The PDK used here is ASAP7 with modified .lib files: the timing, capacitance and power values were changed, while the .lef, .gds and wire RC files are unchanged. All results below are for the modified .lib, and differ from what the original PDK gives.

**config.mk**
```make
export PLATFORM = asap7
export DESIGN_NAME = vga_embarcacao_n
export DESIGN_NICKNAME = d
export VERILOG_FILES = /design/src/rtl/vga_embarcacao_n.sv
export SDC_FILE = /design/constraint.sdc
export NUM_CORES = 1
export LEC_CHECK = 0
export BC_NLDM_LIB_FILES = /design/modified/asap7sc7p5t_AO_RVT_FF_nldm_211120.lib /design/modified/asap7sc7p5t_INVBUF_RVT_FF_nldm_220122.lib /design/modified/asap7sc7p5t_OA_RVT_FF_nldm_211120.lib /design/modified/asap7sc7p5t_SIMPLE_RVT_FF_nldm_211120.lib /design/modified/asap7sc7p5t_SEQ_RVT_FF_nldm_220123.lib
export BUFFER_PORTS_ARGS = -buffer_cell BUFx4_ASAP7_75t_R
export CAP_MARGIN = 20
export CORE_MARGIN = 2
export CORE_UTILIZATION = 50
export CORNER = BC
export CTS_CLUSTER_DIAMETER = 20
export CTS_CLUSTER_SIZE = 28
export DETAILED_ROUTE_END_ITERATION = 10
export HOLD_SLACK_MARGIN = 3.0
export PLACE_DENSITY = 0.74
export SLEW_MARGIN = 20
export SYNTH_ARGS = -nofsm -noshare
export SYNTH_HDL_FRONTEND = slang
export SYNTH_SLANG_ARGS = --single-unit
```
**constraint.sdc**
```tcl
# times in ps, capacitances in fF
create_clock -name clk -period 435 [get_ports clk]
set_clock_uncertainty 5 [all_clocks]
set_input_delay 21.75 -clock clk [delete_from_list [all_inputs] [get_ports clk]]
set_output_delay 21.75 -clock clk [all_outputs]
set_load 0.5 [all_outputs]
```
**src/rtl/vga_embarcacao_n.sv**
```systemverilog
// Per-ship VGA overlay renderer: latches ship cell codes, converts them to pixel
// boxes during vertical blanking, and draws intact/hit cells with a blinking colour.
module vga_embarcacao_n #(
  parameter int unsigned TAM        = 5,
  parameter logic [2:0]  COR        = 3'b010,
  parameter int unsigned LARGURA    = 54,
  parameter int unsigned ALTURA     = 49,
  parameter int unsigned PASSO_X    = 62,
  parameter int unsigned PASSO_Y    = 57,
  parameter int unsigned ORIG       = 16,
  parameter int unsigned PISCA_LOG2 = 4
) (
  input  logic               clk,
  input  logic               rst_n,
  input  logic               areaAtiva,
  input  logic [9:0]         linha,
  input  logic [9:0]         coluna,
  input  logic               quadro,
  input  logic               carga,
  input  logic [8*TAM-1:0]   posicoesEmbarcacao,
  input  logic [TAM-1:0]     atingido,
  output logic               rgb_r,
  output logic               rgb_g,
  output logic               rgb_b,
  output logic               ocupado
);

  localparam int unsigned    K_W    = (TAM > 1) ? $clog2(TAM) : 1;
  localparam logic [K_W-1:0] K_LAST = K_W'(TAM - 1);

  typedef enum logic {OCIOSO, CONVERTE} estado_t;

  estado_t              estado, prox;
  logic [8*TAM-1:0]     sh_pos, snap_pos;
  logic [TAM-1:0]       sh_hit, snap_hit;
  logic                 pendente;
  logic [K_W-1:0]       k;
  logic [2:0]           n;
  logic [9:0]           esq_acc, cima_acc;
  logic [9:0]           esq_tab  [TAM];
  logic [9:0]           cima_tab [TAM];
  logic [TAM-1:0]       valido, hit_tab;
  logic [PISCA_LOG2:0]  quadros;
  logic [2:0]           pix, rgb_q;
  logic                 achou;

  logic       inicia, celula_fim, cel_valida;
  logic [7:0] cod;
  logic [3:0] cx, cy;
  logic [2:0] passos_x, passos_y;

  // A carga coinciding with quadro feeds the new data straight into the conversion.
  assign inicia = (estado == OCIOSO) && quadro && (pendente || carga);

  assign cod        = snap_pos[{k, 3'b000} +: 8];
  assign cx         = cod[3:0];
  assign cy         = cod[7:4];
  assign cel_valida = (cx >= 4'd1) && (cx <= 4'd8) && (cy >= 4'd1) && (cy <= 4'd8);
  assign passos_x   = cel_valida ? 3'(cx - 4'd1) : 3'd0;
  assign passos_y   = cel_valida ? 3'(4'd8 - cy) : 3'd0;
  assign celula_fim = (n >= passos_x) && (n >= passos_y);

  // NOTE: sequential state uses non-blocking assignments so every register
  // samples pre-edge values regardless of statement order.
  always_ff @(posedge clk or negedge rst_n) begin
    if (!rst_n) estado <= OCIOSO;
    else        estado <= prox;
  end

  // NOTE: every always_comb output gets a default first, otherwise a path that
  // skips the assignment infers a latch.
  always_comb begin
    prox = estado;
    case (estado)
      OCIOSO:   if (inicia) prox = CONVERTE;
      CONVERTE: if (celula_fim && (k == K_LAST)) prox = OCIOSO;
      default:  prox = OCIOSO;
    endcase
  end

  always_comb begin
    ocupado = (estado == CONVERTE);
  end

  always_ff @(posedge clk or negedge rst_n) begin
    if (!rst_n) begin
      sh_pos   <= '0;
      sh_hit   <= '0;
      pendente <= 1'b0;
      k        <= '0;
      n        <= '0;
      esq_acc  <= 10'(ORIG);
      cima_acc <= 10'(ORIG);
      valido   <= '0;
      quadros  <= '0;
      rgb_q    <= 3'b000;
    end else begin
      rgb_q <= pix;
      if (quadro) quadros <= quadros + 1'b1;
      if (carga) begin
        sh_pos <= posicoesEmbarcacao;
        sh_hit <= atingido;
      end
      // Cleared on entry so a carga arriving mid-conversion queues another pass.
      if (inicia)     pendente <= 1'b0;
      else if (carga) pendente <= 1'b1;

      if (inicia) begin
        k        <= '0;
        n        <= '0;
        esq_acc  <= 10'(ORIG);
        cima_acc <= 10'(ORIG);
      end else if (estado == CONVERTE) begin
        if (celula_fim) begin
          valido[k] <= cel_valida;
          k         <= (k == K_LAST) ? '0 : k + 1'b1;
          n         <= '0;
          esq_acc   <= 10'(ORIG);
          cima_acc  <= 10'(ORIG);
        end else begin
          n <= n + 3'd1;
          if (n < passos_x) esq_acc  <= esq_acc  + 10'(PASSO_X);
          if (n < passos_y) cima_acc <= cima_acc + 10'(PASSO_Y);
        end
      end
    end
  end

  // NOTE: table contents and the snapshot carry no reset; valido alone gates
  // their use, so clearing it is enough to blank the display.
  always_ff @(posedge clk) begin
    if (inicia) begin
      snap_pos <= carga ? posicoesEmbarcacao : sh_pos;
      snap_hit <= carga ? atingido : sh_hit;
    end
    if ((estado == CONVERTE) && celula_fim) begin
      esq_tab[k]  <= esq_acc;
      cima_tab[k] <= cima_acc;
      hit_tab[k]  <= snap_hit[k];
    end
  end

  // Borders excluded; the lowest-index cell wins where cells overlap.
  always_comb begin
    pix   = 3'b000;
    achou = 1'b0;
    for (int i = 0; i < TAM; i++) begin
      if (!achou && valido[i]
          && ({1'b0, coluna} > {1'b0, esq_tab[i]})
          && ({1'b0, coluna} < {1'b0, esq_tab[i]} + 11'(LARGURA))
          && ({1'b0, linha}  > {1'b0, cima_tab[i]})
          && ({1'b0, linha}  < {1'b0, cima_tab[i]} + 11'(ALTURA))) begin
        achou = 1'b1;
        pix   = (hit_tab[i] && quadros[PISCA_LOG2]) ? 3'b100 : COR;
      end
    end
    if (!areaAtiva) pix = 3'b000;
  end

  assign {rgb_r, rgb_g, rgb_b} = rgb_q;

endmodule

```
**asap7_excerpts/config.mk**
```make
# From asap7/config.mk (excerpt)
# A value set with ?= is a default, which the design's own settings replace.
export DONT_USE_CELLS          = *x1p*_ASAP7* *xp*_ASAP7*
export DONT_USE_CELLS          += SDF* ICG*
export PLACE_DENSITY ?= 0.60
export MIN_ROUTING_LAYER       ?= M2
export MIN_CLK_ROUTING_LAYER   ?= M4
export MAX_ROUTING_LAYER       ?= M7
```
**asap7_excerpts/tech.lef**
```lef
# From asap7/lef/asap7_tech_1x_201209.lef (excerpt)
LAYER M2
  TYPE ROUTING ;
  DIRECTION HORIZONTAL ;
  WIDTH 0.018 ;
  PITCH 0.045 0.036 ;
END M2
LAYER M3
  TYPE ROUTING ;
  DIRECTION VERTICAL ;
  PITCH 0.036 ;
  WIDTH 0.018 ;
END M3
LAYER M4
  TYPE ROUTING ;
  DIRECTION HORIZONTAL ;
  PITCH 0.048 ;
  WIDTH 0.024 ;
END M4
LAYER M5
  TYPE ROUTING ;
  DIRECTION VERTICAL ;
  PITCH 0.048 ;
  WIDTH 0.024 ;
END M5
LAYER M6
  TYPE ROUTING ;
  DIRECTION HORIZONTAL ;
  PITCH 0.064 ;
  WIDTH 0.032 ;
END M6
LAYER M7
  TYPE ROUTING ;
  DIRECTION VERTICAL ;
  PITCH 0.064 ;
  WIDTH 0.032 ;
  TYPE ROUTING ;
  DIRECTION VERTICAL ;
END M7
# From asap7/lef/asap7sc7p5t_28_R_1x_220121a.lef (excerpt)
SITE asap7sc7p5t
  CLASS CORE ;
  SIZE 0.054 BY 0.270 ;
END asap7sc7p5t
```
**asap7_excerpts/setRC.tcl**
```tcl
# From asap7/setRC.tcl (excerpt)
# kohm/um and fF/um, for estimates until the routed wires are extracted.
set_layer_rc -layer M2 -resistance 4.62311E-02 -capacitance 1.84542E-01
set_layer_rc -layer M3 -resistance 3.63251E-02 -capacitance 1.53955E-01
set_layer_rc -layer M4 -resistance 2.03083E-02 -capacitance 1.89434E-01
set_layer_rc -layer M5 -resistance 1.93005E-02 -capacitance 1.71593E-01
set_layer_rc -layer M6 -resistance 1.18619E-02 -capacitance 1.76146E-01
set_layer_rc -layer M7 -resistance 1.25311E-02 -capacitance 1.47030E-01
set_wire_rc -signal -resistance 3.23151E-02 -capacitance 1.73323E-01
set_wire_rc -clock -resistance 5.13971E-02 -capacitance 1.44549E-01
```
**asap7_excerpts/modified/cells.lib**
```liberty
/* modified .lib: these are not the original PDK's values */
/* An excerpt, not the whole library; the values are the modified ones that the flow read. It holds,
   for a selection of cell families, the type with the most total area after synthesis of run 1. It
   also covers part of the worst setup path after layout of run 1. Some of that path's arcs have
   their delay table, with only the index points near the path's slews and loads. Of an arc's
   conditions, only those that set its delay on the path are kept. Further tables are examples, with
   their first few index points only. Units and nominal conditions, the same in each file, are given
   once. Everything else is left out. */
/* /design/modified/asap7sc7p5t_AO_RVT_FF_nldm_211120.lib (modified) */
library (asap7sc7p5t_AO_RVT_FF_nldm_211120) {
  delay_model : table_lookup;
  capacitive_load_unit (1,ff);
  leakage_power_unit : "1pW";
  time_unit : "1ps";
  voltage_unit : "1V";
  nom_voltage : 0.77;
  lu_table_template (delay_template_7x7_x1) {
    variable_1 : input_net_transition;
    variable_2 : total_output_net_capacitance;
  }
  cell (AO21x1_ASAP7_75t_R) {
    area : 0.08748;
    leakage_power () {
      value : 112.361;
    }
    pin (Y) {
      direction : output;
      function : "(A1 * A2) + (B)";
    }
    pin (A1) {
      direction : input;
      capacitance : 0.434006;
    }
    pin (A2) {
      direction : input;
      capacitance : 0.443921;
    }
    pin (B) {
      direction : input;
      capacitance : 0.444124;
    }
  }
  cell (AO221x1_ASAP7_75t_R) {
    area : 0.1458;
    pin (Y) {
      direction : output;
      function : "(A1 * A2) + (B1 * B2) + (C)";
      timing () {
        related_pin : "C";
        timing_sense : positive_unate;
        timing_type : combinational;
        when : "(A1 * !A2 * B1 * !B2)";
        cell_fall (delay_template_7x7_x1) {
          index_1 ("10, 20");
          index_2 ("0.72, 1.44, 2.88");
          values ( \
            "21.44, 23.9378, 28.0727", \
            "23.6351, 26.1258, 30.2673" \
          );
        }
      }
    }
    pin (A1) {
      direction : input;
      capacitance : 0.367079;
    }
    pin (A2) {
      direction : input;
      capacitance : 0.343148;
    }
    pin (B1) {
      direction : input;
      capacitance : 0.399305;
    }
    pin (B2) {
      direction : input;
      capacitance : 0.37631;
    }
    pin (C) {
      direction : input;
      capacitance : 0.374088;
    }
  }
}
/* /design/modified/asap7sc7p5t_INVBUF_RVT_FF_nldm_220122.lib (modified) */
library (asap7sc7p5t_INVBUF_RVT_FF_nldm_211120) {
  lu_table_template (delay_template_7x7_x1) {
    variable_1 : input_net_transition;
    variable_2 : total_output_net_capacitance;
  }
  cell (BUFx2_ASAP7_75t_R) {
    area : 0.0729;
    leakage_power () {
      value : 108.723;
    }
    pin (Y) {
      direction : output;
      function : "A";
      timing () {
        related_pin : "A";
        timing_sense : positive_unate;
        timing_type : combinational;
        cell_rise (delay_template_7x7_x1) {
          index_1 ("5, 10");
          index_2 ("1.44, 2.88, 5.76");
          values ( \
            "16.6829, 19.6895, 25.021", \
            "18.6875, 21.6865, 27.0211" \
          );
        }
      }
    }
    pin (A) {
      direction : input;
      capacitance : 0.496256;
    }
  }
  cell (INVx1_ASAP7_75t_R) {
    area : 0.04374;
    leakage_power () {
      value : 42.7272;
    }
    pin (Y) {
      direction : output;
      function : "!A";
    }
    pin (A) {
      direction : input;
      capacitance : 0.711065;
    }
  }
  cell (INVx3_ASAP7_75t_R) {
    area : 0.0729;
    pin (Y) {
      direction : output;
      function : "!A";
      timing () {
        related_pin : "A";
        timing_sense : negative_unate;
        timing_type : combinational;
        cell_fall (delay_template_7x7_x1) {
          index_1 ("40, 80, 160");
          index_2 ("2.88, 5.76, 11.52");
          values ( \
            "12.2444, 17.5381, 25.6248", \
            "15.3118, 22.4002, 33.2138", \
            "18.6857, 28.0604, 42.6466" \
          );
        }
      }
    }
    pin (A) {
      direction : input;
      capacitance : 2.03783;
    }
  }
}
/* /design/modified/asap7sc7p5t_OA_RVT_FF_nldm_211120.lib (modified) */
library (asap7sc7p5t_OA_RVT_FF_nldm_211120) {
  lu_table_template (delay_template_7x7_x1) {
    variable_1 : input_net_transition;
    variable_2 : total_output_net_capacitance;
  }
  power_lut_template (power_template_7x7_x1) {
    variable_1 : input_transition_time;
    variable_2 : total_output_net_capacitance;
  }
  cell (OA21x2_ASAP7_75t_R) {
    area : 0.10206;
    leakage_power () {
      value : 194.165;
    }
    pin (Y) {
      direction : output;
      function : "(A1 * B) + (A2 * B)";
      timing () {
        related_pin : "B";
        timing_sense : positive_unate;
        timing_type : combinational;
        when : "(A1 * !A2)";
        cell_rise (delay_template_7x7_x1) {
          index_1 ("10, 20, 40");
          index_2 ("1.44, 2.88");
          values ( \
            "20.5664, 23.6256", \
            "22.7179, 25.7728", \
            "26.0556, 29.1901" \
          );
        }
      }
      internal_power () {
        related_pin : "B";
        when : "(!A1 * A2)";
        rise_power (power_template_7x7_x1) {
          index_1 ("5, 10, 20");
          index_2 ("1.44, 2.88, 5.76");
          values ( \
            "0.338283, 0.353938, 0.371383", \
            "0.329091, 0.343707, 0.362079", \
            "0.321681, 0.33214, 0.338583" \
          );
        }
      }
    }
    pin (A1) {
      direction : input;
      capacitance : 0.643091;
    }
    pin (A2) {
      direction : input;
      capacitance : 0.67443;
    }
    pin (B) {
      direction : input;
      capacitance : 0.661774;
    }
  }
}
/* /design/modified/asap7sc7p5t_SIMPLE_RVT_FF_nldm_211120.lib (modified) */
library (asap7sc7p5t_SIMPLE_RVT_FF_nldm_250407) {
  lu_table_template (delay_template_7x7) {
    variable_1 : input_net_transition;
    variable_2 : total_output_net_capacitance;
  }
  power_lut_template (power_template_7x7) {
    variable_1 : input_transition_time;
    variable_2 : total_output_net_capacitance;
  }
  cell (AND2x2_ASAP7_75t_R) {
    area : 0.08748;
    cell_leakage_power : 100.528;
    leakage_power () {
      value : 100.528;
    }
    pin (Y) {
      direction : output;
      function : "(A * B)";
    }
    pin (A) {
      direction : input;
      capacitance : 0.458077;
    }
    pin (B) {
      direction : input;
      capacitance : 0.467379;
    }
  }
  cell (AND3x1_ASAP7_75t_R) {
    area : 0.08748;
    pin (Y) {
      direction : output;
      function : "(A * B * C)";
      timing () {
        related_pin : "C";
        timing_sense : positive_unate;
        timing_type : combinational;
        cell_fall (delay_template_7x7) {
          index_1 ("5, 10, 20");
          index_2 ("0.72, 1.44, 2.88, 5.76, 11.52, 23.04");
          values ( \
            "10.1651, 11.9038, 15.0461, 21.0683, 32.9544, 56.6701", \
            "11.6614, 13.3978, 16.5466, 22.5709, 34.4665, 58.1738", \
            "14.2174, 15.9825, 19.1594, 25.1867, 37.0904, 60.7967" \
          );
        }
      }
    }
    pin (A) {
      direction : input;
      capacitance : 0.529191;
    }
    pin (B) {
      direction : input;
      capacitance : 0.496082;
    }
    pin (C) {
      direction : input;
      capacitance : 0.522788;
    }
  }
  cell (MAJx2_ASAP7_75t_R) {
    area : 0.13122;
    cell_leakage_power : 139.002;
    leakage_power () {
      value : 139.002;
    }
    pin (Y) {
      direction : output;
      function : "(A * B) + (A * C) + (B * C)";
      timing () {
        related_pin : "C";
        timing_sense : positive_unate;
        timing_type : combinational;
        when : "(!A * B)";
        cell_fall (delay_template_7x7) {
          index_1 ("5, 10, 20");
          index_2 ("1.44, 2.88");
          values ( \
            "14.9986, 16.9583", \
            "16.0412, 17.9991", \
            "17.9218, 19.8756" \
          );
        }
      }
    }
    pin (A) {
      direction : input;
      capacitance : 0.528071;
    }
    pin (B) {
      direction : input;
      capacitance : 1.00056;
    }
    pin (C) {
      direction : input;
      capacitance : 0.861648;
    }
  }
  cell (NAND2x1_ASAP7_75t_R) {
    area : 0.08748;
    cell_leakage_power : 62.0694;
    leakage_power () {
      value : 62.0694;
    }
    pin (Y) {
      direction : output;
      function : "(!A) + (!B)";
      timing () {
        related_pin : "B";
        timing_sense : negative_unate;
        timing_type : combinational;
        cell_rise (delay_template_7x7) {
          index_1 ("40, 80, 160, 320");
          index_2 ("0.72, 1.44");
          values ( \
            "17.8618, 22.7666", \
            "24.4545, 30.9127", \
            "34.6426, 42.9517", \
            "51.1233, 62.1204" \
          );
        }
      }
      internal_power () {
        related_pin : "B";
        rise_power (power_template_7x7) {
          index_1 ("5, 10");
          index_2 ("0.72, 1.44, 2.88");
          values ( \
            "0.261582, 0.285994, 0.30833", \
            "0.238578, 0.259758, 0.284393" \
          );
        }
      }
    }
    pin (A) {
      direction : input;
      capacitance : 0.830815;
    }
    pin (B) {
      direction : input;
      capacitance : 0.832023;
    }
  }
  cell (NOR2x1_ASAP7_75t_R) {
    area : 0.08748;
    cell_leakage_power : 40.3682;
    leakage_power () {
      value : 40.3682;
    }
    pin (Y) {
      direction : output;
      function : "(!A * !B)";
      timing () {
        related_pin : "A";
        timing_sense : negative_unate;
        timing_type : combinational;
        cell_rise (delay_template_7x7) {
          index_1 ("5, 10, 20");
          index_2 ("0.72, 1.44, 2.88");
          values ( \
            "6.52121, 8.33682, 11.8879", \
            "7.69256, 9.56612, 13.135", \
            "9.20163, 11.4354, 15.401" \
          );
        }
      }
    }
    pin (A) {
      direction : input;
      capacitance : 1.1657;
    }
    pin (B) {
      direction : input;
      capacitance : 1.18148;
    }
  }
  cell (OR3x1_ASAP7_75t_R) {
    area : 0.08748;
    cell_leakage_power : 77.9032;
    leakage_power () {
      value : 77.9032;
    }
    pin (Y) {
      direction : output;
      function : "(A) + (B) + (C)";
      timing () {
        related_pin : "A";
        timing_sense : positive_unate;
        timing_type : combinational;
        cell_rise (delay_template_7x7) {
          index_1 ("5, 10, 20");
          index_2 ("0.72, 1.44");
          values ( \
            "6.89002, 8.32561", \
            "7.86062, 9.29803", \
            "9.18638, 10.6445" \
          );
        }
      }
    }
    pin (A) {
      direction : input;
      capacitance : 0.503345;
    }
    pin (B) {
      direction : input;
      capacitance : 0.472154;
    }
    pin (C) {
      direction : input;
      capacitance : 0.497626;
    }
  }
  cell (TIEHIx1_ASAP7_75t_R) {
    area : 0.04374;
    cell_leakage_power : 1.51348;
    leakage_power () {
      value : 1.51348;
    }
    pin (H) {
      direction : output;
      function : "1";
    }
  }
  cell (XOR2x2_ASAP7_75t_R) {
    area : 0.16038;
    cell_leakage_power : 134.062;
    leakage_power () {
      value : 134.062;
    }
    pin (Y) {
      direction : output;
      function : "(A * !B) + (!A * B)";
      timing () {
        related_pin : "A";
        timing_sense : non_unate;
        timing_type : combinational;
        cell_rise (delay_template_7x7) {
          index_1 ("5, 10, 20");
          index_2 ("1.44, 2.88, 5.76");
          values ( \
            "31.2163, 34.7099, 40.6572", \
            "33.1992, 36.6984, 42.6445", \
            "36.6478, 40.1499, 46.0997" \
          );
        }
      }
    }
    pin (A) {
      direction : input;
      capacitance : 0.786703;
    }
    pin (B) {
      direction : input;
      capacitance : 0.854575;
    }
  }
}
/* /design/modified/asap7sc7p5t_SEQ_RVT_FF_nldm_220123.lib (modified) */
library (asap7sc7p5t_SEQ_RVT_FF_nldm_220123) {
  lu_table_template (delay_template_7x7) {
    variable_1 : input_net_transition;
    variable_2 : total_output_net_capacitance;
  }
  power_lut_template (passive_power_template_7x1) {
    variable_1 : input_transition_time;
  }
  cell (DFFASRHQNx1_ASAP7_75t_R) {
    area : 0.37908;
    pin (QN) {
      direction : output;
      function : "IQN";
      timing () {
        related_pin : "CLK";
        timing_sense : non_unate;
        timing_type : rising_edge;
        cell_rise (delay_template_7x7) {
          index_1 ("20, 40, 80");
          index_2 ("5.76, 11.52, 23.04, 46.08");
          values ( \
            "44.5629, 56.7683, 79.4997, 124.438", \
            "47.4693, 59.6698, 82.4153, 127.281", \
            "51.2733, 63.4804, 86.1774, 131.167" \
          );
        }
      }
    }
    pin (CLK) {
      direction : input;
      capacitance : 0.387427;
    }
    pin (D) {
      direction : input;
      capacitance : 0.48004;
    }
    pin (RESETN) {
      direction : input;
      capacitance : 0.61824;
    }
    pin (SETN) {
      direction : input;
      capacitance : 0.896634;
    }
    ff (IQN,IQNN) {
      clear : "!SETN";
      clocked_on : "CLK";
      next_state : "!D";
      preset : "!RESETN";
    }
  }
  cell (DFFHQNx1_ASAP7_75t_R) {
    area : 0.2916;
    leakage_power () {
      value : 226.047;
    }
    pin (QN) {
      direction : output;
      function : "IQN";
    }
    pin (CLK) {
      direction : input;
      capacitance : 0.401948;
      internal_power () {
        when : "(!D * !QN)";
        fall_power (passive_power_template_7x1) {
          index_1 ("5, 10, 20");
          values ( \
            "0.729938, 0.724046, 0.718802" \
          );
        }
      }
    }
    pin (D) {
      direction : input;
      capacitance : 0.478439;
    }
    ff (IQN,IQNN) {
      clocked_on : "CLK";
      next_state : "!D";
    }
  }
}
```
Results with the modified .lib:
# Cells and area after synthesis of run 1, for the excerpt's cell types

Cells by type:

| cell type        | count | total area (sq um) |
|---|---|---|
| DFFHQNx1         | 145   | 42.282 |
| DFFASRHQNx1      | 84    | 31.843 |
| OA21x2           | 200   | 20.412 |
| NAND2x1          | 172   | 15.047 |
| XOR2x2           | 74    | 11.868 |
| AO21x1           | 131   | 11.460 |
| BUFx2            | 139   | 10.133 |
| AND2x2           | 97    | 8.486 |
| NOR2x1           | 67    | 5.861 |
| MAJx2            | 44    | 5.774 |
| OR3x1            | 58    | 5.074 |
| AND3x1           | 56    | 4.899 |
| INVx1            | 105   | 4.593 |
| AO221x1          | 26    | 3.791 |
| INVx3            | 1     | 0.073 |
| TIEHIx1          | 1     | 0.044 |
| other types (35) | 375   | 48.391 |
| all cells        | 1,775 | 230.029 |

# Slew, load and delay along the final worst setup path of run 1

With extracted wires. A load is pins plus wire; the timer also models wire resistance, so a delay can differ from the table's value at that load.

Path kind: register to register
Clock arrival at the launching flip-flop: 80.6 ps

Arc by arc:

| cell type   | arc       | edge in and out | input wire delay (ps) | input slew (ps) | fanout | load capacitance (fF) | cell delay (ps) | arrival at the output (ps) |
|---|---|---|---|---|---|---|---|---|
| DFFASRHQNx1 | CLK -> QN | rise -> rise    | 0.0                   | 21.4            | 18     | 13.35                 | 59.6            | 140.2 |
| INVx3       | A -> Y    | rise -> fall    | 1.2                   | 67.5            | 15     | 9.47                  | 26.3            | 167.7 |
| OA211x2     | C -> Y    | fall -> fall    | 1.7                   | 39.5            | 2      | 1.11                  | 45.8            | 215.3 |
| OA21x2      | A1 -> Y   | fall -> fall    | 0.0                   | 12.5            | 2      | 2.41                  | 24.2            | 239.4 |
| OA211x2     | A2 -> Y   | fall -> fall    | 0.3                   | 13.3            | 2      | 1.58                  | 29.7            | 269.5 |
| AO221x1     | C -> Y    | fall -> fall    | 0.2                   | 13.8            | 1      | 1.12                  | 23.6            | 293.3 |
| MAJx2       | C -> Y    | fall -> fall    | 0.1                   | 10.6            | 2      | 1.15                  | 15.7            | 309.1 |
| AO21x2      | A2 -> Y   | fall -> fall    | 0.1                   | 6.6             | 6      | 4.75                  | 21.4            | 330.7 |
| AND3x1      | C -> Y    | fall -> fall    | 0.4                   | 16.5            | 4      | 2.38                  | 17.0            | 348.1 |
| AND3x1      | C -> Y    | fall -> fall    | 0.2                   | 13.9            | 21     | 18.93                 | 48.2            | 396.6 |
| NAND2x1     | B -> Y    | fall -> rise    | 3.6                   | 92.8            | 1      | 0.73                  | 26.2            | 426.3 |
| OA21x2      | B -> Y    | rise -> rise    | 0.1                   | 28.5            | 1      | 0.62                  | 22.4            | 448.8 |

Arrival: 448.8 ps
Data required time: 500.4 ps
Slack: 51.6 ps

Results with the modified .lib:
==> results of run 1 <==
## placed cells by master (no fill, tap or decap), drive strengths merged, types with 7 or more instances in the layout
cell type  netlist  final
BUF            161    241
OA21           200    200
NAND2          173    173
DFFHQN         145    145
AO21           132    132
INV            106    107
AND2            97     97
DFFASRHQN       84     84
TIEHI            1     84
XOR2            74     74
NOR2            67     67
OA211           63     63
OR3             58     58
AND3            57     57
AOI21           52     52
MAJ             44     44
XNOR2           39     39
OR2             34     34
AO221           26     26
AND4            20     20
OAI21           18     18
AO22            18     18
OR4             17     17
AO32            13     13
OA22            10     10
AND5             8      8
OA33             7      7
## registers in the layout, summed over array words and instances (netlist names), 9 cells and up
register	cells
esq_acc	9
esq_tab	45
snap_pos	40
sh_pos	40
cima_acc	10
cima_tab	50
## where the power goes
| part | leakage, nW | internal [mW] | switching [mW] |
|---|---|---|---|
| Sequential | 47.2 | 1.38 | 0.471 |
| Combinational | 134 | 3.15 | 1.45 |
| Clock | 5.25 | 0.313 | 0.238 |
| Total | 187 | 4.84 | 2.16 |
## metrics by stage
stage | utilization (%) | area, µm² | total power, mW | setup slack (ps) | cells
global placement | 51.7 | 233 | 6.36 | 61.8 | 1928
global route | 55.1 | 248 | 7.21 | 42.5 | 2095
finish | 55.1 | 248 | 7.00 | 51.6 | 2095
floorplan | - | 234 | 6.32 | 107 | 1858
CTS | 55.1 | 248 | 6.99 | 60.0 | 2095
detailed placement | 51.7 | 233 | 6.42 | 58.9 | 1928
## metal layers
layer	wire length, µm	track usage, %	up-vias	share of wire, %
M7	0	0	-	0
M5	121	1.43	0	2.5
M6	0	0	0	0
M1	-	-	6386	-
M2	1780	19.5	9145	38
M4	367	1.52	83	7.7
M3	2480	18.7	774	52
## worst register-to-register path, stage delays in order, from the launching register on
cell and delay [ps]:
DFFASRHQNx1 60, INVx3 27, OA211x2 48, OA21x2 24, OA211x2 30, AO221x1 24, MAJx2 16, AO21x2 22
AND3x1 17, AND3x1 48, NAND2x1 30, OA21x2 22
## final timing paths
kind	cells after the start	end	slack (ps)	from
max	11	cima_tab[0][2]	52	k[0]
min	3	sh_hit[1]	-1	rst_n
min reg2reg	1	snap_pos[21]	22	snap_pos[21]
max in group asynchronous	4	esq_acc[3]	343	rst_n
min in group clk	5	sh_pos[23]	8	posicoesEmbarcacao[23]
max reg2reg	11	cima_tab[0][2]	52	k[0]
## timing repair
| action | 4_1_cts | 5_1_grt |
|---|---|---|
| hold buffers | 147 | 0 |
| endpoints found under the hold margin | 178 | 0 |
| setup endpoints to repair | 0 | 0 |
## cell families (layout without fill, tap and decap cells)
| group | count (synthesis) | after routing |
|---|---|---|
| AO/OA/AOI/OAI | 577 | 577 |
| AND/OR/NAND/NOR | 543 | 543 |
| buffers and inverters | 267 | 348 |
| flip-flops | 229 | 229 |
| XOR/XNOR | 113 | 113 |
| adder cells (fa/ha/maj) | 44 | 44 |
| other | 2 | 85 |
## area by class of cell
cell class	count	area (µm²)	share of cell area [%]
multi-input combinational	1277	138	55.7
sequential	229	74.1	29.9
timing repair buffer	222	18.5	7.46
inverter	106	4.68	1.89
tap	156	4.55	1.83
clock buffer	19	4.17	1.68
tie	85	3.72	1.50
clock inverter	1	0.219	0.0881
==> results.sh, run 1 <==
export IMPL_setup_viol=0
export IMPL_fin_crit_sh_pct=88.1
export IMPL_setup_tns_ps=0
export IMPL_synth_area_um2=230
export IMPL_worst_pin_slew_ps=178
export IMPL_ir_drop_mv=11.7
export IMPL_synthFlopType="DFFHQNx1"
export IMPL_fmax_mhz=2610
export IMPL_path_cells="INVx3 > OA211x2 > OA21x2 > OA211x2 > AO221x1 > MAJx2 > AO21x2 > AND3x1 > AND3x1 > NAND2x1 > OA21x2"
export IMPL_endpoint_kind="register"
export IMPL_period_needed_ps=383
export IMPL_core_area_um2=450
export IMPL_grt_total_usage_pct=8.54
export IMPL_ioPinCount=74
export IMPL_synth_common_cells="OA21x2, NAND2x1, DFFHQNx1"
export IMPL_yosysTopAreaCell="DFFHQNx1"
export IMPL_synth_seq_cells=229
export IMPL_gp_congestion=0.586
export IMPL_yosysMostFrequentCell="OA21x2"
export IMPL_cpPeakStageDelay_ps=60
export IMPL_cap_violations=0
export IMPL_grt_overflow_total=0
export IMPL_dieArea_um2=648
export IMPL_violations="negative hold slack"
export IMPL_synth_comb_area_leader="compound AO/OA/AOI/OAI gates"
export IMPL_hold_ws_ps=-1.08
export IMPL_drtIter0Drc=399
export IMPL_synthAdderAreaFrac_pct=2.51
export IMPL_critical_path_top_delay_family="compound AO/OA/AOI/OAI gates"
export IMPL_crit_buf_inv=1
export IMPL_synth_xor_area_share_pct=7.90
export IMPL_cts_tree="done"
export IMPL_path_max_fanout=21
export IMPL_final_hold_violation_count=1
export IMPL_totalWireLength_mm=4.75
export IMPL_num_rows=78
export IMPL_clkSinkCount=229
export IMPL_synth_area_leaders="DFFHQNx1, DFFASRHQNx1, OA21x2"
export IMPL_synth_top_area_share_pct=18.4
export IMPL_die_y_um=25.4
export IMPL_crit_type="register to register"
export IMPL_drive_above_1_share_pct=43.2
export IMPL_firstDrtPassIters=4
export IMPL_cp_arrival_ps=449
export IMPL_netlist_instances=1775
export IMPL_vias_per_cell=7.82
export IMPL_synth_warning_count=1
export IMPL_synth_compound_area_share_pct=28.3
export IMPL_clock_path_buffers=3
export IMPL_place_hpwl_mm=3.45
export IMPL_synthSimpleGateAreaFrac_pct=21.3
export IMPL_worstPathRequired_ps=500
export IMPL_ys_seq_area_share_pct=32.2
export IMPL_leakagePower_nw=187
export IMPL_cts_htree_levels=1
export IMPL_clk_latency_ps=82
export IMPL_cts_root_buf="BUFx8"
export IMPL_drv_slew=0
export IMPL_start_util_pct=51.1
export IMPL_clkTransAtPathRegs_ps=21
export IMPL_grt_first_pass_wirelength_mm=7.50
export IMPL_postCtsSetupBuffers=0
export IMPL_slew_headroom_pct=44.5
export IMPL_wl_per_cell_um=2.27
export IMPL_numCtsBuffers=12
export IMPL_cts_resized=0
export IMPL_async_flop_share_pct=36.7
export IMPL_dieWidth_um=25.4
export IMPL_hold_class="input pin to async pin"
export IMPL_status="finished with violations"
export IMPL_drt_antenna_violating_nets=0
export IMPL_num_antenna_cells=0
export IMPL_syn_to_final_growth_pct=7.87
export IMPL_power_density_nw_per_um2=28200
export IMPL_grt_pass1_vias=14900
export IMPL_cp_start_kind="register"
export IMPL_ys_types=51
export IMPL_finish_net_count=2003
export IMPL_grt_max_degree=82
export IMPL_port_buffers=72
export IMPL_drc=0
export IMPL_avgSynthCellArea_um2=0.130
export IMPL_fill_cells=2244
export IMPL_rsz0062_at_grt="false"
export IMPL_cp_slowest_cell="DFFASRHQNx1"
export IMPL_vias=16400
(Power assumes the default switching activity.)
==> run 2, diff against run 1 <==
--- a/config.mk
+++ b/config.mk
@@ -11,3 +11,3 @@
 export CORE_MARGIN = 2
-export CORE_UTILIZATION = 50
+export CORE_UTILIZATION = 45
 export CORNER = BC
@@ -17,3 +17,3 @@
 export HOLD_SLACK_MARGIN = 3.0
-export PLACE_DENSITY = 0.74
+export PLACE_DENSITY = 0.68
 export SLEW_MARGIN = 20
==> constraint.sdc (replaced) <==
# times in ps, capacitances in fF
create_clock -name clk -period 435 [get_ports clk]
set_clock_uncertainty 5 [all_clocks]
set_input_delay 0 -clock clk [delete_from_list [all_inputs] [get_ports clk]]
set_output_delay 0 -clock clk [all_outputs]
set_load 0.5 [all_outputs]
Results with the modified .lib:
==> results.sh, run 2 (synthesized netlist as in run 1, its figures left out) <==
export IMPL_status="finished, final reports clean"
export IMPL_drt_antenna_violating_nets=0
export IMPL_fmax_mhz=2570
export IMPL_setup_tns_ps=0
export IMPL_crit_type="register to register"
export IMPL_hold_path_depth=7
export IMPL_cts_tree="done"
export IMPL_firstDrtPassIters=4
export IMPL_worstPathRequired_ps=503
export IMPL_r2r_start="k[1]"
export IMPL_grt_total_usage_pct=8.08
export IMPL_reg_top3="cima_tab: 50 flops, esq_tab: 45 flops"
export IMPL_min_to="rgb_q[1]"
export IMPL_ir_drop_mv=11.6
export IMPL_cts_htree_levels=1
export IMPL_leakagePower_nw=190
export IMPL_grt_first_pass_wirelength_mm=7.66
export IMPL_hold_class="input pin to register"
export IMPL_grt_pass1_vias=15100
export IMPL_postCtsSetupBuffers=0
export IMPL_largest_register="cima_tab"
export IMPL_worst_pin_slew_ps=214
export IMPL_totalWireLength_mm=4.90
export IMPL_final_cell_mix="BUFx2, OA21x2, NAND2x1"
export IMPL_path_max_fanout=23
export IMPL_largest_register_ffs=50
export IMPL_cpPeakStageDelay_ps=55
export IMPL_dieArea_um2=708
export IMPL_cts_root_buf="BUFx8"
export IMPL_path_cells="BUFx6f > NAND2x1 > OA211x2 > OA21x2 > OA22x2 > OA221x2 > AO211x2 > AO21x2 > AND3x1 > AND3x1 > NAND2x1 > OA21x2"
export IMPL_clock_path_buffers=3
export IMPL_vias=16600
export IMPL_cp_arrival_ps=456
export IMPL_period_needed_ps=389
export IMPL_finish_net_count=2063
export IMPL_place_hpwl_mm=3.52
export IMPL_vias_per_cell=7.69
export IMPL_die_y_um=26.6
export IMPL_wl_m4_um=328
export IMPL_fin_crit_sh_pct=89.3
export IMPL_wl_m3_mm=2.61
export IMPL_rsz0062_at_grt="false"
export IMPL_r2r_cells=12
export IMPL_gp_congestion=0.566
export IMPL_cp_slowest_cell="DFFASRHQNx1"
export IMPL_critical_path_top_delay_family="compound AO/OA/AOI/OAI gates"
export IMPL_setup_viol=0
export IMPL_ioPinCount=74
export IMPL_slew_headroom_pct=33.1
export IMPL_clkSinkCount=229
export IMPL_endpoint_kind="register"
export IMPL_drc=0
export IMPL_power_density_nw_per_um2=27700
export IMPL_hold_start="areaAtiva"
export IMPL_start_util_pct=45.6
export IMPL_clkTransAtPathRegs_ps=21
export IMPL_grt_max_degree=82
export IMPL_wl_m2_mm=1.87
export IMPL_cap_violations=0
export IMPL_dieWidth_um=26.6
export IMPL_crit_buf_inv=1
export IMPL_mostFrequentLayoutCell="BUFx2"
export IMPL_numCtsBuffers=12
export IMPL_port_buffers=72
export IMPL_clk_latency_ps=83
export IMPL_dp_cells=1939
export IMPL_core_area_um2=505
export IMPL_num_rows=83
export IMPL_drtIter0Drc=408
export IMPL_drv_slew=0
export IMPL_fill_cells=2490
export IMPL_final_cells=2164
export IMPL_final_hold_violation_count=0
export IMPL_cp_start_kind="register"
export IMPL_drive_above_1_share_pct=44.8
export IMPL_grt_overflow_total=0
export IMPL_regToRegSetupSlack_ps=46
export IMPL_wl_per_cell_um=2.27
export IMPL_syn_to_final_growth_pct=9.90
export IMPL_reg2reg_to="cima_tab[0][6]"
export IMPL_num_antenna_cells=0
run 2: cell count changes in the layout (fill, tap and decap cells not counted), sizes merged:
cell | before | now
BUF | 241 | 299
CKINVDC | 0 | 1
run 2: cell type report:
class | instances | area, µm² | area share (%)
tie cells | 85 | 3.72 | 1.47
clock inverters | 2 | 0.569 | 0.225
flip-flops and latches | 229 | 74.1 | 29.3
clock buffers | 17 | 3.78 | 1.49
repair buffers | 282 | 22.9 | 9.07
inverters | 106 | 4.68 | 1.85
well taps | 166 | 4.84 | 1.91
multi-input cells | 1277 | 138 | 54.7
run 2: how the worst max path moves through the flow:
stage	slack, ps	endpoint	start	depth (start not counted)
2_1_floorplan	107	cima_tab[2][9]	k[1]	15
3_3_place_gp	56	cima_tab[0][2]	k[1]	12
3_5_place_dp	53	cima_tab[0][2]	k[1]	12
4_1_cts	50	cima_tab[0][6]	k[1]	12
5_1_grt	34	cima_tab[0][6]	k[1]	12
6_report	46	cima_tab[0][6]	k[1]	12
run 2: layer usage:
metal / global-route usage (%) / share of wire, %
M2: 18.1 / 38
M3: 18.3 / 53
M4: 1.24 / 6.7
M5: 1.10 / 2.1
M6: 0 / 0
M7: 0 / 0
run 2: per-stage QoR:
| step | setup WS (ps) | power (mW) | utilization (%) | hold WS (ps) | area [µm²] |
|---|---|---|---|---|---|
| after floorplan | 107 | 6.32 | - | -24.1 | 234 |
| after global placement | 55.7 | 6.38 | 46.2 | 21.7 | 233 |
| after detailed placement | 52.7 | 6.43 | 46.2 | 21.9 | 233 |
| after CTS | 50.3 | 7.00 | 50.1 | 4.57 | 253 |
| after global routing | 34.3 | 7.22 | 50.1 | 3.29 | 253 |
| final | 46.4 | 7.00 | 50.1 | 5.30 | 253 |
run 2: timing repair:
item                       in CTS  in global routing
hold buffers                  205                  1
setup endpoints to repair       0                  0
hold endpoints to repair      185                  1
run 2: report_power, final:
part / internal, mW / leakage (nW) / switching [mW]
registers: 1.38 / 47.2 / 0.477
logic: 3.16 / 138 / 1.45
clock network: 0.290 / 5.01 / 0.244
run 2: tightest hold or removal path: stages:
cell and delay (ps):
BUFx2 13, BUFx2 16, BUFx4 23, BUFx2 19, INVx1 7, AOI21x1 5
OA31x2 19
==> run 3, diff against run 2 <==
- PLACE_DENSITY: 0.68 -> 0.63
Results with the modified .lib:
==> results.sh, run 3 (synthesized netlist as in run 1, its figures left out) <==
export IMPL_dieWidth_um=26.6
export IMPL_crit_type="register to register"
export IMPL_path_max_fanout=25
export IMPL_largest_register="cima_tab"
export IMPL_cap_violations=0
export IMPL_num_antenna_cells=0
export IMPL_final_cell_mix="BUFx2, OA21x2, NAND2x1"
export IMPL_totalWireLength_mm=5.00
export IMPL_fmax_mhz=2550
export IMPL_grt_pass1_vias=14800
export IMPL_grt_overflow_total=0
export IMPL_startpoint="k[1]"
export IMPL_clkSinkCount=229
export IMPL_regToRegSetupSlack_ps=42
export IMPL_endpoint_kind="register"
export IMPL_postCtsSetupBuffers=0
export IMPL_core_area_um2=505
export IMPL_grt_total_usage_pct=8.20
export IMPL_start_util_pct=45.6
export IMPL_hold_class="input pin to register"
export IMPL_fill_cells=2532
export IMPL_ir_drop_mv=10.3
export IMPL_cp_arrival_ps=457
export IMPL_syn_to_final_growth_pct=10.2
export IMPL_drtIter0Drc=335
export IMPL_num_rows=83
export IMPL_grt_first_pass_wirelength_mm=7.73
export IMPL_dieArea_um2=708
export IMPL_worstPathRequired_ps=500
export IMPL_largest_register_ffs=50
export IMPL_r2r_cells=12
export IMPL_clock_path_buffers=3
export IMPL_die_y_um=26.6
export IMPL_slew_headroom_pct=39.2
export IMPL_finish_net_count=2069
export IMPL_drive_above_1_share_pct=45.0
export IMPL_period_needed_ps=393
export IMPL_setup_tns_ps=0
export IMPL_r2r_start="k[1]"
export IMPL_wl_per_cell_um=2.30
export IMPL_drt_antenna_violating_nets=0
export IMPL_leakagePower_nw=190
export IMPL_cp_start_kind="register"
export IMPL_cts_root_buf="BUFx8"
export IMPL_rsz0062_at_grt="false"
export IMPL_numCtsBuffers=12
export IMPL_ioPinCount=74
export IMPL_crit_path_end="cima_tab[0][6]"
export IMPL_reg_top3="cima_tab: 50 flops, esq_tab: 45 flops"
export IMPL_final_hold_violation_count=0
export IMPL_vias_per_cell=7.72
export IMPL_worst_pin_slew_ps=195
export IMPL_setup_viol=0
export IMPL_grt_max_degree=82
export IMPL_reg2reg_to="cima_tab[0][6]"
export IMPL_clkTransAtPathRegs_ps=19
export IMPL_firstDrtPassIters=4
export IMPL_power_density_nw_per_um2=27600
export IMPL_drc=0
export IMPL_status="finished, final reports clean"
export IMPL_place_hpwl_mm=3.57
export IMPL_fin_crit_sh_pct=90.2
export IMPL_hold_ws_ps=6.84
export IMPL_gp_congestion=0.575
export IMPL_mostFrequentLayoutCell="BUFx2"
export IMPL_cts_htree_levels=1
export IMPL_clk_latency_ps=83
export IMPL_port_buffers=72
export IMPL_drv_slew=0
export IMPL_cts_tree="done"
export IMPL_vias=16800
-- run 3: cell count changes in the layout (fill, tap and decap cells not counted), sizes merged --
cell  delta
BUF      +7
-- run 3: area by class of cell --
type                    instances  area [µm²]  share of cell area, %
multi-input cells            1277         138                   54.5
tie cells                      85        3.72                   1.47
well taps                     166        4.84                   1.91
inverters                     106        4.68                   1.85
flip-flops and latches        229        74.1                   29.3
clock inverters                 2       0.569                  0.224
clock buffers                  18        3.85                   1.52
repair buffers                288        23.4                   9.25
-- run 3: worst min path at each step --
stage	startpoint	endpoint	slack (ps)	cells after the start
CTS	posicoesEmbarcacao[12]	sh_pos[12]	3	6
global route	posicoesEmbarcacao[4]	sh_pos[4]	5	6
finish	posicoesEmbarcacao[4]	sh_pos[4]	7	6
floorplan	rst_n	cima_acc[4]	-24	0
detailed placement	snap_pos[21]	snap_pos[21]	22	1
global placement	snap_pos[21]	snap_pos[21]	22	1
-- run 3: power breakdown --
part / leakage [nW] / switching, mW / internal, mW
clock network: 5.07 / 0.245 / 0.294
logic: 138 / 1.44 / 3.16
registers: 47.2 / 0.480 / 1.38
total: 190 / 2.17 / 4.83
-- run 3: layer usage --
| layer | share of wire, % | wire (µm) | vias up | GRT usage, % |
|---|---|---|---|---|
| M1 | - | - | 6519 | - |
| M2 | 40 | 2020 | 9506 | 19.2 |
| M3 | 52 | 2580 | 663 | 17.9 |
| M4 | 6.0 | 301 | 61 | 1.21 |
| M5 | 2.1 | 107 | 2 | 1.16 |
| M6 | 0 | 0 | 0 | 0 |
| M7 | 0 | 0 | - | 0 |
-- run 3: through the flow --
step                      util [%]  instance area [µm²]  cells  power (mW)  worst slack, ps
after CTS                     50.2                  253   2171        7.01             48.9
final                         50.2                  253   2171        7.00             42.5
after global placement        46.3                  233   1940        6.39             54.4
after global routing          50.2                  253   2171        7.23             29.1
after detailed placement      46.3                  233   1940        6.43             51.9
after floorplan                  -                  234   1858        6.32              107
-- run 3: what timing repair did --
item / in CTS / in global routing
setup endpoints to repair: 0 / 0
hold endpoints to repair: 185 / 0
hold buffers: 211 / 0
-- run 3: worst max-delay path, stage by stage, from the launching register on --
cell         delay (ps)
DFFASRHQNx1          55
BUFx6f               35
NAND2x1              11
OA211x2              33
OA21x2               23
OA22x2               24
OA221x2              29
AO211x2              18
AO21x2               22
AND3x1               17
AND3x1               48
NAND2x1              26
OA21x2               22
